File: src/rtl/pc_unit.sv
// Program-counter unit: holds the PC, selects the next PC (seq/branch/jump/reg/call/ret),
// keeps a circular return-address stack and redirects to the exception vector.
module pc_unit #(
    parameter int                WIDTH      = 32,
    parameter logic [WIDTH-1:0]  RESET_ADDR = '0,
    parameter logic [WIDTH-1:0]  EXC_VECTOR = WIDTH'('h80),
    parameter int                RAS_DEPTH  = 4,
    parameter int                INC        = 4
) (
    input  logic             CLK,
    input  logic             RST,
    input  logic             PCWre,
    input  logic [2:0]       PCSrc,
    input  logic [15:0]      Imm,
    input  logic [25:0]      JTarget,
    input  logic [WIDTH-1:0] RegTarget,
    input  logic             exc_req,
    output logic [WIDTH-1:0] PCOut,
    output logic [WIDTH-1:0] PCPlus4,
    output logic [WIDTH-1:0] EPC,
    output logic             ras_empty,
    output logic             ras_full,
    output logic             ras_ovf,
    output logic             ras_unf,
    output logic             misalign
);
    localparam int PW = $clog2(RAS_DEPTH);
    localparam int CW = PW + 1;

    typedef enum logic [2:0] {
        SRC_SEQ  = 3'b000,
        SRC_BR   = 3'b001,
        SRC_J    = 3'b010,
        SRC_JR   = 3'b011,
        SRC_CALL = 3'b100,
        SRC_RET  = 3'b101
    } pcsrc_e;

    logic [WIDTH-1:0] pc_q, pc_d, epc_q, epc_d;
    logic [WIDTH-1:0] ras_q [RAS_DEPTH];
    logic [PW-1:0]    top_q, top_d;
    logic [CW-1:0]    cnt_q, cnt_d;
    logic             ovf_q, ovf_d, unf_q, unf_d, mis_q, mis_d;
    logic             push;

    logic [WIDTH-1:0] pc_plus, br_tgt, j_tgt, reg_tgt;

    assign pc_plus = pc_q + WIDTH'(INC);
    assign br_tgt  = pc_plus + {{(WIDTH-18){Imm[15]}}, Imm, 2'b00};
    assign j_tgt   = {pc_plus[WIDTH-1:28], JTarget, 2'b00};
    assign reg_tgt = {RegTarget[WIDTH-1:2], 2'b00};

    assign ras_empty = (cnt_q == '0);
    assign ras_full  = (cnt_q == CW'(RAS_DEPTH));

    always_comb begin
        pc_d  = pc_q;
        epc_d = epc_q;
        top_d = top_q;
        cnt_d = cnt_q;
        ovf_d = ovf_q;
        unf_d = unf_q;
        mis_d = mis_q;
        push  = 1'b0;
        if (PCWre) begin
            if (exc_req) begin
                pc_d  = EXC_VECTOR;
                epc_d = pc_q;
            end else begin
                case (pcsrc_e'(PCSrc))
                    SRC_SEQ: pc_d = pc_plus;
                    SRC_BR:  pc_d = br_tgt;
                    SRC_J:   pc_d = j_tgt;
                    SRC_JR: begin
                        pc_d = reg_tgt;
                        if (RegTarget[1:0] != 2'b00) mis_d = 1'b1;
                    end
                    SRC_CALL: begin
                        // Wrapping the top pointer overwrites the oldest entry when full.
                        pc_d  = j_tgt;
                        push  = 1'b1;
                        top_d = top_q + PW'(1);
                        if (ras_full) ovf_d = 1'b1;
                        else          cnt_d = cnt_q + CW'(1);
                    end
                    SRC_RET: begin
                        if (ras_empty) begin
                            pc_d  = reg_tgt;
                            unf_d = 1'b1;
                        end else begin
                            pc_d  = ras_q[top_q];
                            top_d = top_q - PW'(1);
                            cnt_d = cnt_q - CW'(1);
                        end
                    end
                    default: pc_d = pc_q;
                endcase
            end
        end
    end

    always_ff @(posedge CLK or posedge RST) begin
        if (RST) begin
            pc_q  <= RESET_ADDR;
            epc_q <= '0;
            top_q <= '0;
            cnt_q <= '0;
            ovf_q <= 1'b0;
            unf_q <= 1'b0;
            mis_q <= 1'b0;
        end else begin
            pc_q  <= pc_d;
            epc_q <= epc_d;
            top_q <= top_d;
            cnt_q <= cnt_d;
            ovf_q <= ovf_d;
            unf_q <= unf_d;
            mis_q <= mis_d;
        end
    end

    // Stack contents need no reset: count gates every read.
    always_ff @(posedge CLK) begin
        if (push) ras_q[top_d] <= pc_plus;
    end

    assign PCOut    = pc_q;
    assign PCPlus4  = pc_plus;
    assign EPC      = epc_q;
    assign ras_ovf  = ovf_q;
    assign ras_unf  = unf_q;
    assign misalign = mis_q;
endmodule

File: config.mk
export PLATFORM = asap7
export DESIGN_NAME = pc_unit
export DESIGN_NICKNAME = d
export VERILOG_FILES = /design/src/rtl/pc_unit.sv
export SDC_FILE = /design/constraint.sdc
export NUM_CORES = 1
export LEC_CHECK = 0
export ABC_AREA = 1
export BUFFER_PORTS_ARGS = -buffer_cell BUFx2_ASAP7_75t_R
export CAP_MARGIN = 40
export CORE_MARGIN = 1
export CORE_UTILIZATION = 58
export CORNER = WC
export CTS_CLUSTER_DIAMETER = 8
export DETAILED_ROUTE_END_ITERATION = 10
export MAX_ROUTING_LAYER = M5
export PLACE_DENSITY = 0.92
export SKIP_CTS_REPAIR_TIMING = 1
export SLEW_MARGIN = 5
export SYNTH_ARGS = -nofsm -noshare
export SYNTH_HDL_FRONTEND = slang
export SYNTH_SLANG_ARGS = --single-unit
File: constraint.sdc
# times in ps, capacitances in fF
create_clock -name CLK -period 920 [get_ports CLK]
set_input_delay 184 -clock CLK [delete_from_list [all_inputs] [get_ports CLK]]
set_output_delay 184 -clock CLK [all_outputs]
set_load 2 [all_outputs]
# Yosys cells after proc, flatten, opt, wreduce, memory -nomap -nowiden
# Memories as Yosys holds them, arrays and structs flattened.
# Cells that the tools add are included.
# totals
out_inout_bits	101
memories	1
regBits	72
ramBits	128
input_bits	81
# mem_list
memory	words	width	rd	rd_clocked_by_memory_dff	write_ports	line_no	source
ras_q	4	32	1	0	1	40	logic [WIDTH-1:0] ras_q [RAS_DEPTH];
# op_classes
bitwise	1
eq_ne	8
muxes	15
addsub	6
n_reduce_logical	12
# ops
op	count
32-bit one-hot mux with 5 select lines	1
32-bit two-way mux	2
32-bit by 3-bit adder with 32-bit output, second input constant	1
32-bit adder	1
4-bit AND reduction	3
3-bit equality test, second input constant	3
3-bit by 2-bit equality test with 1-bit output, second input constant	2
3-bit zero test	2
2-bit two-way mux	3
3-bit two-way mux	2
3-bit one-hot mux with 2 select lines	1
6-bit nonzero test	1
1-bit two-way mux	5
5-bit AND reduction	1
2-bit != test, second input constant	2
2-bit one-hot mux with 2 select lines	1
2-bit AND reduction	2
2-bit nonzero test	2
3-bit by 1-bit adder with 3-bit output, second input constant	1
3-bit by 1-bit equality test with 1-bit output, second input constant	1
3-bit by 1-bit subtractor with 3-bit output, second input constant	1
2-bit by 1-bit adder with 2-bit output, second input constant	1
2-bit OR reduction	1
2-bit by 1-bit subtractor with 2-bit output, second input constant	1
1-bit NOT	1

# Logic depth before layout (Yosys ltp)
# Gate-level depths: netlist of run 1.
# depth
depth_word	6
depth_mapped	20

# Least setup slack after synthesis of run 1
# OpenSTA, ideal clock, no wires.
# synth_path
path_kind	register to register
start	reg pc_q[2] (netlist: PCOut[2])
end	reg pc_q[27] (netlist: PCOut[27])
setup_slack_ps	220.9
stages_incl_launch_ff	18
path_buffers	1
t_arrival_ps	662.1
required_ps	883.1
setup_time_ps	36.9
synth_period_minus_slack_ps	699.1
cell_sequence	DFFASRHQNx1 > NOR2x2 > NAND2x2 > BUFx6f > NOR3x2 > NAND2x1 > NOR2x1 > INVx1 > NAND3x1 > NAND2x1 > NOR2x1 > NAND2x1 > NOR2x1 > NOR2x1 > OAI21x1 > XOR2x2 > AOI21x1 > OAI21x1
# synth_between
elab_chain_cells	4
# synth_lines
item	line_no	source
start, declared	39	logic [WIDTH-1:0] pc_q, pc_d, epc_q, epc_d;
start signal, assigned	112	pc_q <= pc_d;
32-bit by 3-bit adder with 32-bit output (*)	48	assign pc_plus = pc_q + WIDTH'(INC);
32-bit adder	49	assign br_tgt = pc_plus + {{(WIDTH-18){Imm[15]}}, Imm, 2'b00};
32-bit one-hot mux with 5 select lines (*)	70	case (pcsrc_e'(PCSrc))
32-bit two-way mux (*)	66	if (exc_req) begin
# Mark *: on every way between the ends. The rest lies on a longest branch, timed or not.
# A chain may end at the register's enable or synchronous reset.

# Final worst setup path of run 1
# layout_path
start	reg pc_q[5] (netlist: PCOut[5])
end	out PCPlus4[24]
# layout_between
elab_chain_cells	1
# layout_lines
item	line_no	source
32-bit by 3-bit adder with 32-bit output	48	
end, declared	19	output logic [WIDTH-1:0] PCPlus4,
# Every way passes these cells.

==> results.toml, run 1 <==
[routing]
drtIter0Drc = 338
wl_m2_um = 1577
vias = 16030
via_per_inst = 7.867
wl_m3_um = 2501
wl_m4_um = 740
drc_errors = 0
wl_per_cell_um = 2.460
drtAntennaViolNets = 0
totalWireLength_um = 5014
drt-pass1-iter-count = 5

[final_layout]
final_area_um2 = 224.2
final_common_cell = "AO21x1"
fin_util = 0.6592
area_growth_pct = 11.80
drive_gt1_frac = 0.2287
stdcell_count = 2038
mostFrequentLayoutCells = "AO21x1, NOR2x1, BUFx2, INVx1, NAND2x1"
diodes = 0
layout.nets = 1971

[die]
rows = 68
fp.dieH_um = 20.59
die_area_um2 = 424.1
core_area_um2 = 340.1
initial_core_util = 0.5897
io_pins = 182
die_width_um = 20.59

[clock_tree]
cts_inserted_buffers = 17
path_clk_slew_ps = 28
worstSkewPairLatency_ps = 133
h-tree-depth = 4
clk_path_buf_depth = 2
cts_root_buf = "BUFx4"
cts.sinks = 200
cts_tree = "built"

[synth]
async_flop_share = 0.3600
ys_ff_latch = 200
netlist_instances = 1668
ys_types = 44
yosysSeqAreaShare = 0.3223
syn-mean-instance-area_um2 = 0.1202
ys.flop_type = "DFFHQNx1"
netlist_area_um2 = 200.5
ys_warn_count = 1

[placed_design]
gp_congestion = 0.7206
placed_cells = 1984
dp_hpwl_um = 3705
dpl-instance-area_um2 = 215.6
io_buffer_count = 181

[worst_setup_path]
path_class = "register to output pin"
cp_data_required_time_ps = 736
worstPathMaxFanout = 7
cp-start-kind = "register"
critPathArrivalTime_ps = 703
cp-end-kind = "output pin"

[power]
total_power_mw = 1.099
p_per_area_nw_per_um2 = 4901
peakVddDrop_mv = 1.889
p_leak_nw = 2373

[timing]
finalSetupTns_ps = 0
fin_skew_ps = 9.569
fin_crit_ps = 886.6
hold_violations = 0
worst_slew_pin_slew_ps = 253.2
setup_viol = 0
period_share = 0.9637
rsz0062_at_grt = "no"
relSlewSlack = 0.2087
fmax_mhz = 1128
finalMaxSlewViolations = 0

[min_path]
hold_path_class = "register to register"

[global_route]
grt_usage = 0.1817
grt_max_degree = 67
grt_pass1_vias = 14080
busiest_layer = "M2"
m4_usage = 0.03178
grt-ovfl-total = 0
m2_usage = 0.3168
grt_util_m3 = 0.2918
grt_pass1_wl_um = 7615

[status]
status = "complete, no violations"

[flow_run]
maxCapViolations = 0
cell families (layout without fill, tap and decap cells):
family | Yosys count | in the layout | share of synthesized area
simple gates | 540 | 540 | 0.2575
flops | 200 | 200 | 0.3223
fa+ha+maj | 4 | 4 | 0.002981
other cells | 1 | 72 | 0.0002181
compound gates | 600 | 600 | 0.3049
buf+inv | 281 | 444 | 0.07846
xor+xnor | 42 | 42 | 0.03374
synthesized netlist by cell type (all sizes together) (2+ instances only):
library cell  instances  area, µm²
AO21                344      30.11
NOR2                286      26.07
INV                 183      8.092
NAND2               144      13.30
DFFHQN              128      37.32
BUF                  98      7.640
AOI21                87      10.15
DFFASRHQN            72      27.29
OAI21                69      8.048
XOR2                 39      6.269
AND2                 38      3.441
OA21                 30      3.062
AO221                22      3.237
NAND3                21      3.368
AND3                 20      1.750
OAI22                17      2.479
AO32                 13      1.516
NOR3                 11      1.895
OR3                   9     0.7873
OA211                 8     0.9331
OR2                   8     0.6998
AO22                  4     0.5249
AOI221                3     0.6124
MAJ                   3     0.3937
XNOR2                 3     0.4957
AND4                  2     0.2187
AOI22                 2     0.2916
area by class of cell:
type	count	area, µm²
Clock buffer	20	4.155
Clock inverter	12	2.741
Fill cell	1597	115.9
Inverter	183	8.238
Multi-Input combinational cell	1186	120.1
Sequential cell	200	64.62
Tap cell	136	3.966
Tie cell	72	3.149
Timing Repair Buffer	229	17.19
metrics by stage:
step                      hold slack, ps  setup slack, ps
final                              81.02            33.40
after floorplan                    77.65            220.9
after CTS                          81.24           -30.08
after detailed placement           81.58            84.03
after global routing               88.33            12.52
after global placement             81.18            113.1
worst max-delay path, stage by stage (launching register included):
cell and delay [ps]:
DFFASRHQNx1 124, NOR2x1 47, NAND2x2 48, BUFx6f 43, NOR3x2 33, NAND2x1 65
NOR2x1 41, INVx1 35, NAND2x1 28, INVx1 51, BUFx2 51
layer usage:
metal,part of all wire,vias up
M6,0,0
M7,0,-
M1,-,5874
M2,0.31,8482
M4,0.15,204
M3,0.50,1472
M5,0.039,0
report_power, final:
group	leakage (nW)	internal [mW]	total (mW)	switching (mW)
clock network	112	0.0823	0.166	0.0841
registers	569	0.328	0.396	0.0666
logic	1690	0.263	0.537	0.272
flip-flops by register name, indices dropped and copies added, names as in the netlist:
signal    cells
ras_q       128
EPC          32
PCOut        32
cnt_q         3
top_q         2
misalign      1
ras_ovf       1
ras_unf       1
worst paths after layout:
| kind | from | endpoint | slack [ps] | cells past startpoint |
|---|---|---|---|---|
| max | PCOut[5]$_DFFE_PP0P_ | PCPlus4[24] | 33 | 10 |
| min | ras_ovf$_DFFE_PP0P_ | ras_ovf$_DFFE_PP0P_ | 81 | 1 |
| max reg2reg | PCOut[5]$_DFFE_PP0P_ | PCOut[30]$_DFFE_PP0P_ | 105 | 17 |
| min reg2reg | ras_ovf$_DFFE_PP0P_ | ras_ovf$_DFFE_PP0P_ | 81 | 1 |
| max in group asynchronous | RST | PCOut[18]$_DFFE_PP0P_ | 609 | 3 |
| min in group asynchronous | RST | EPC[8]$_DFFE_PP0P_ | 108 | 2 |
(Power assumes the default switching activity.)
==> run 2, diff against run 1 <==
--- a/config.mk
+++ b/config.mk
@@ -5,7 +5,6 @@
 export SDC_FILE = /design/constraint.sdc
 export NUM_CORES = 1
 export LEC_CHECK = 0
-export ABC_AREA = 1
 export BUFFER_PORTS_ARGS = -buffer_cell BUFx2_ASAP7_75t_R
 export CAP_MARGIN = 40
 export CORE_MARGIN = 1
==> run 2 against run 1 <==
  * Clock power about the same
  * Register-to-register slack worse by 4 ps
  * Clock skew up 1.6 ps
  * Synthesized cell count down 5.6%
  * Total power down 8.9%
  * Via count down 0.85%
  * Fmax down 4.0%
  * The run now ends with setup timing unresolved
  * Sequential power down 10%
  * Routed wire length down 2.3%
  * Largest power group unchanged
  * Final cell count down 5.8%
==> results.toml, run 2 <==
[status]
status = "finished, violations left"
violations = "setup timing"

[final_layout]
fin_util = 0.6551
fill_cells = 1500
largest_reg_flops = 128
diodes = 0
regArea_um2 = 64.62
layout.nets = 1855
final_common_cell = "BUFx2"
mostFrequentLayoutCells = "BUFx2, AO21x1, INVx1, NAND2x1, DFFHQNx1"
area_growth_pct = 11.21
drive_gt1_frac = 0.3774
largest-register = "ras_q"
multi_input_area_um2 = 112.5

[die]
io_pins = 182
initial_core_util = 0.5890
die_width_um = 20.31
rows = 67
fp.dieH_um = 20.31
die_area_um2 = 412.5
core_area_um2 = 330.2

[worst_setup_path]
max_stage_delay_ps = 111
slowest_stage = "DFFASRHQNx1"
crit_family = "simple AND/OR/NAND/NOR gates"
reg2reg_from = "PCOut[5]$_DFFE_PP0P_"
crit_buf_inv = 1
cp-start-kind = "register"
path_class = "register to output pin"
regToRegSetupSlack_ps = 102
crit_chain = "OR4x1 > OR3x2 > OR5x1 > OR3x2 > OR4x1 > NOR2x1 > XNOR2x2 > BUFx6f"
cp-end-kind = "output pin"
critPathArrivalTime_ps = 740
r2r_cells = 12
worstPathMaxFanout = 6
reg2reg_to = "PCOut[28]$_DFFE_PP0P_"
cp_data_required_time_ps = 736

[timing]
fin_skew_ps = 11.21
timing.hold.ws_ps = 83.72
hold_violations = 0
relSlewSlack = 0.1378
period_share = 1.004
fmax_mhz = 1083
setup_viol = 2
fin_crit_ps = 923.7
worst_slew_pin_slew_ps = 275.9
setup_slack_ps = -3.724
finalMaxSlewViolations = 0
rsz0062_at_grt = "yes"

[routing]
drc_errors = 0
drtAntennaViolNets = 0
drt-pass1-iter-count = 4
totalWireLength_um = 4898
drtIter0Drc = 538
wl_per_cell_um = 2.551
via_per_inst = 8.279
vias = 15900

[synth]
synth_top_area_frac = 0.1919
yosysSeqAreaShare = 0.3323
synth_area_leaders = "DFFHQNx1, DFFASRHQNx1, AO21x1"
ys.flop_type = "DFFHQNx1"
yosysTopAreaCell = "DFFHQNx1"
ys_warn_count = 1
ys_ff_latch = 200
netlist_top_cells_count = "AO21x1, INVx1, NAND2x1"
syn-mean-instance-area_um2 = 0.1235
netlist_instances = 1575
async_flop_share = 0.3600
netlist_area_um2 = 194.5
synth_most_common_cell = "AO21x1"
ys_types = 45

[clock_tree]
worstSkewPairLatency_ps = 133
clk_path_buf_depth = 2
cts_inserted_buffers = 17
path_clk_slew_ps = 28
h-tree-depth = 4
cts_tree = "built"
cts_root_buf = "BUFx4"
cts.sinks = 200

[global_route]
grt_pass1_vias = 13880
grt-ovfl-total = 0
grt_max_degree = 55
grt_usage = 0.1819
grt_pass1_wl_um = 7364

[placed_design]
dp_hpwl_um = 3597
io_buffer_count = 181
gp_congestion = 0.6895

[min_path]
hold_path_class = "register to register"
min_from = "ras_unf$_DFFE_PP0P_"
min_path_cells = 1
hold_end = "ras_unf$_DFFE_PP0P_"

[power]
p_leak_nw = 2377
peakVddDrop_mv = 1.548
p_per_area_nw_per_um2 = 4626

[flow_run]
maxCapViolations = 0
[run 2: cell types whose count changed in the layout (fill, tap and decap cells not counted), sizes merged, moves of 32 or more]
cell,previous run,this run
AND2,38,86
AO21,344,185
AOI21,87,8
NOR2,286,90
OA21,30,101
OA211,8,89
OAI21,69,17
OR3,9,54
XNOR2,3,77
XOR2,39,7
[run 2: worst register-to-register path, delay by kind of cell (launching register included)]
family	cells	stage delay (ps)
AND/OR/NAND/NOR	4	251
AO/OA/AOI/OAI	5	250
XOR/XNOR	2	114
flip-flops	1	108
buffers and inverters	1	64
[run 2: worst max-delay path by stage]
stage                         startpoint                    end  slack (ps)  depth (start not counted)
finish              PCOut[9]$_DFFE_PP0P_            PCPlus4[31]          -4                          8
CTS                 PCOut[9]$_DFFE_PP0P_            PCPlus4[29]         -62                          9
detailed placement  PCOut[9]$_DFFE_PP0P_  PCOut[28]$_DFFE_PP0P_          80                         13
global route        PCOut[9]$_DFFE_PP0P_            PCPlus4[31]         -15                          8
global placement    PCOut[9]$_DFFE_PP0P_            PCPlus4[29]          89                          9
floorplan           PCOut[7]$_DFFE_PP0P_            PCPlus4[31]         106                         10
[run 2: stage by stage]
| step | setup TNS, ps | total power [mW] | cell area [µm²] | setup slack, ps | cells |
|---|---|---|---|---|---|
| floorplan | 0 | 0.7573 | 197.6 | 105.6 | 1646 |
| global placement | 0 | 0.8205 | 208.4 | 89.18 | 1873 |
| detailed placement | 0 | 0.8291 | 208.4 | 79.84 | 1873 |
| CTS | -205.1 | 0.9913 | 214.9 | -62.20 | 1905 |
| finish | -6.148 | 1.001 | 216.3 | -3.724 | 1920 |
| global route | -35.32 | 1.027 | 216.3 | -15.17 | 1920 |
[run 2: cell type report]
cell class,count,area share
Clock buffer,22,0.02036
Sequential cell,200,0.2988
Clock inverter,10,0.009909
Tap cell,134,0.01807
Timing Repair Buffer,235,0.08109
Tie cell,72,0.01456
Inverter,180,0.03714
Multi-Input combinational cell,1067,0.5201
[run 2: power by group]
| part | internal (mW) | switching, mW | total, mW | leakage, nW |
|---|---|---|---|---|
| Sequential | 0.302 | 0.0533 | 0.356 | 546 |
| Clock | 0.0846 | 0.0809 | 0.166 | 111 |
| Combinational | 0.254 | 0.224 | 0.480 | 1720 |
[run 2: cells by family after synthesis]
group                      count (synthesis)  share of synthesized area
adders and majority gates                  7                   0.005098
AOI/OAI and AO/OA                        501                     0.2804
buffers and inverters                    307                    0.08944
other                                      1                  0.0002249
and+or+nand+nor                          475                     0.2230
xor gates and xnor gates                  84                    0.06965
DFF                                      200                     0.3323
[run 2: metal layers]
metal | vias to the layer above | routed length (µm) | track usage
M4 | 225 | 787 | 0.04330
M7 | - | 0 | -
M3 | 1555 | 2489 | 0.2984
M2 | 8394 | 1404 | 0.2959
M1 | 5722 | - | -
M6 | 0 | 0 | -
M5 | 0 | 216 | 0.04072
==> run 3, diff against run 2 <==
--- a/config.mk
+++ b/config.mk
@@ -5,15 +5,15 @@
 export SDC_FILE = /design/constraint.sdc
 export NUM_CORES = 1
 export LEC_CHECK = 0
-export BUFFER_PORTS_ARGS = -buffer_cell BUFx2_ASAP7_75t_R
+export BUFFER_PORTS_ARGS = -buffer_cell BUFx3_ASAP7_75t_R
 export CAP_MARGIN = 40
 export CORE_MARGIN = 1
-export CORE_UTILIZATION = 58
+export CORE_UTILIZATION = 40
 export CORNER = WC
 export CTS_CLUSTER_DIAMETER = 8
 export DETAILED_ROUTE_END_ITERATION = 10
 export MAX_ROUTING_LAYER = M5
-export PLACE_DENSITY = 0.92
+export PLACE_DENSITY = 0.71
 export SKIP_CTS_REPAIR_TIMING = 1
 export SLEW_MARGIN = 5
 export SYNTH_ARGS = -nofsm -noshare
==> run 3 against run 2 <==
  * Flip-flop and latch count stayed put
  * First-iteration DRC count fell by 17%
  * Utilization fell by 19 points
  * Critical path type unchanged
  * Die area is 40% higher
  * The run now ends clean
  * Total power increased by 5.2%
  * Via count fell by 1.3%
  * Routed wire length rose by 7.1%
  * Non-clock buffer count shrank 1
  * Sequential share of layout area shrank 0.68 points
==> results.toml, run 3 (synthesized netlist as in run 2, its figures left out) <==
[status]
status = "complete, no violations"

[die]
initial_core_util = 0.4046
die_area_um2 = 578.4
fp.dieH_um = 24.05
die_width_um = 24.05
io_pins = 182
rows = 81
core_area_um2 = 480.7

[routing]
totalWireLength_um = 5247
wl_m2_um = 1898
wl_m4_um = 574
drt-pass1-iter-count = 4
drc_errors = 0
via_per_inst = 8.059
wl_per_cell_um = 2.695
vias = 15690
wl_m3_um = 2538
drtIter0Drc = 447
drtAntennaViolNets = 0

[timing]
hold_violations = 0
relSlewSlack = 0.1582
finalSetupTns_ps = 0
setup_viol = 0
fmax_mhz = 1097
worst_slew_pin_slew_ps = 269.4
rsz0062_at_grt = "yes"
finalMaxSlewViolations = 0
fin_crit_ps = 911.5
period_share = 0.9907
fin_skew_ps = 10.68

[final_layout]
drive_gt1_frac = 0.3765
stdcell_count = 1947
largest-register = "ras_q"
diodes = 0
largest_reg_flops = 128
mostFrequentLayoutCells = "AO21x1, BUFx3, INVx1, NAND2x1, DFFHQNx1"
final_area_um2 = 221.3
layout.nets = 1854
area_growth_pct = 13.79

[clock_tree]
path_clk_slew_ps = 24
worstSkewPairLatency_ps = 119
cts.sinks = 200
h-tree-depth = 4
cts_root_buf = "BUFx8"
cts_tree = "built"
cts_inserted_buffers = 17
clk_path_buf_depth = 2

[placed_design]
dpl-instance-area_um2 = 211.8
io_buffer_count = 181
placed_cells = 1900
dp_hpwl_um = 3906
gp_congestion = 0.7120

[power]
p_comb_frac = 0.465
p_leak_nw = 2529
internal_power_uw = 687.6
p_per_area_nw_per_um2 = 4759
pwr-share-seq = 0.336
p_sw_uw = 363.0
total_power_mw = 1.053
power.share.switching = 0.3447
peakVddDrop_mv = 1.822
clkPwrFrac = 0.198

[worst_setup_path]
path_class = "register to output pin"
reg2reg_from = "PCOut[5]$_DFFE_PP0P_"
cp_data_required_time_ps = 736
r2r_cells = 12
cp-end-kind = "output pin"
critPathArrivalTime_ps = 727
worstPathMaxFanout = 7
regToRegSetupSlack_ps = 101
cp-start-kind = "register"
cp-startpoint = "PCOut[8]$_DFFE_PP0P_"

[global_route]
grt_pass1_vias = 13780
grt-ovfl-total = 0
grt_usage = 0.1393
grt_pass1_wl_um = 7789
grt_max_degree = 70

[flow_run]
maxCapViolations = 0

[min_path]
min_path_cells = 1
min_from = "ras_unf$_DFFE_PP0P_"
hold_path_class = "register to register"
## run 3: worst paths after layout
path | to
setup / recovery | PCPlus4[31]
hold / removal | ras_unf$_DFFE_PP0P_
setup reg to reg | PCOut[28]$_DFFE_PP0P_
hold reg to reg | ras_unf$_DFFE_PP0P_
max in group asynchronous | EPC[10]$_DFFE_PP0P_
min in group asynchronous | EPC[27]$_DFFE_PP0P_
## run 3: per-stage QoR
| step | util | hold WS [ps] | worst slack, ps |
|---|---|---|---|
| floorplan | - | 77.99 | 105.6 |
| global placement | 0.4407 | 84.63 | 85.38 |
| global route | 0.4604 | 87.22 | -5.579 |
| finish | 0.4604 | 85.42 | 8.522 |
| CTS | 0.4578 | 83.99 | -48.07 |
| detailed placement | 0.4407 | 83.95 | 82.06 |
## run 3: cell type report
cell class                 instances  area (µm²)
tie                               72       3.149
sequential                       200       64.62
tap                              162       4.724
clock inverter                     8       1.706
fill                            2359       259.4
multi-input combinational       1067       112.5
timing repair buffer             234       20.06
inverter                         180       8.004
clock buffer                      24       6.532
## run 3: per-layer routing
layer,share of wire,global-route usage,up-vias
M1,-,-,5720
M2,0.36,0.2438,8615
M3,0.48,0.2154,1158
M4,0.11,0.02667,197
M5,0.045,0.03582,0
M6,0,-,0
M7,0,-,-
## run 3: worst max-delay path, cell delays in order (launching register included)
cell,delay [ps]
DFFASRHQNx1,106
OR4x1,68
OR3x2,69
OR5x1,80
OR3x2,69
OR4x1,69
NOR2x1,27
XNOR2x2,77
BUFx6f,37
## run 3: power groups by stage
stage / clock (mW) / sequential, mW / combinational [mW]
after global placement: 0 / 0.359 / 0.480
after CTS: 0.210 / 0.355 / 0.485
after detailed placement: 0 / 0.360 / 0.483
after global routing: 0.217 / 0.358 / 0.510
after floorplan: 0 / 0.350 / 0.408
final: 0.209 / 0.354 / 0.490
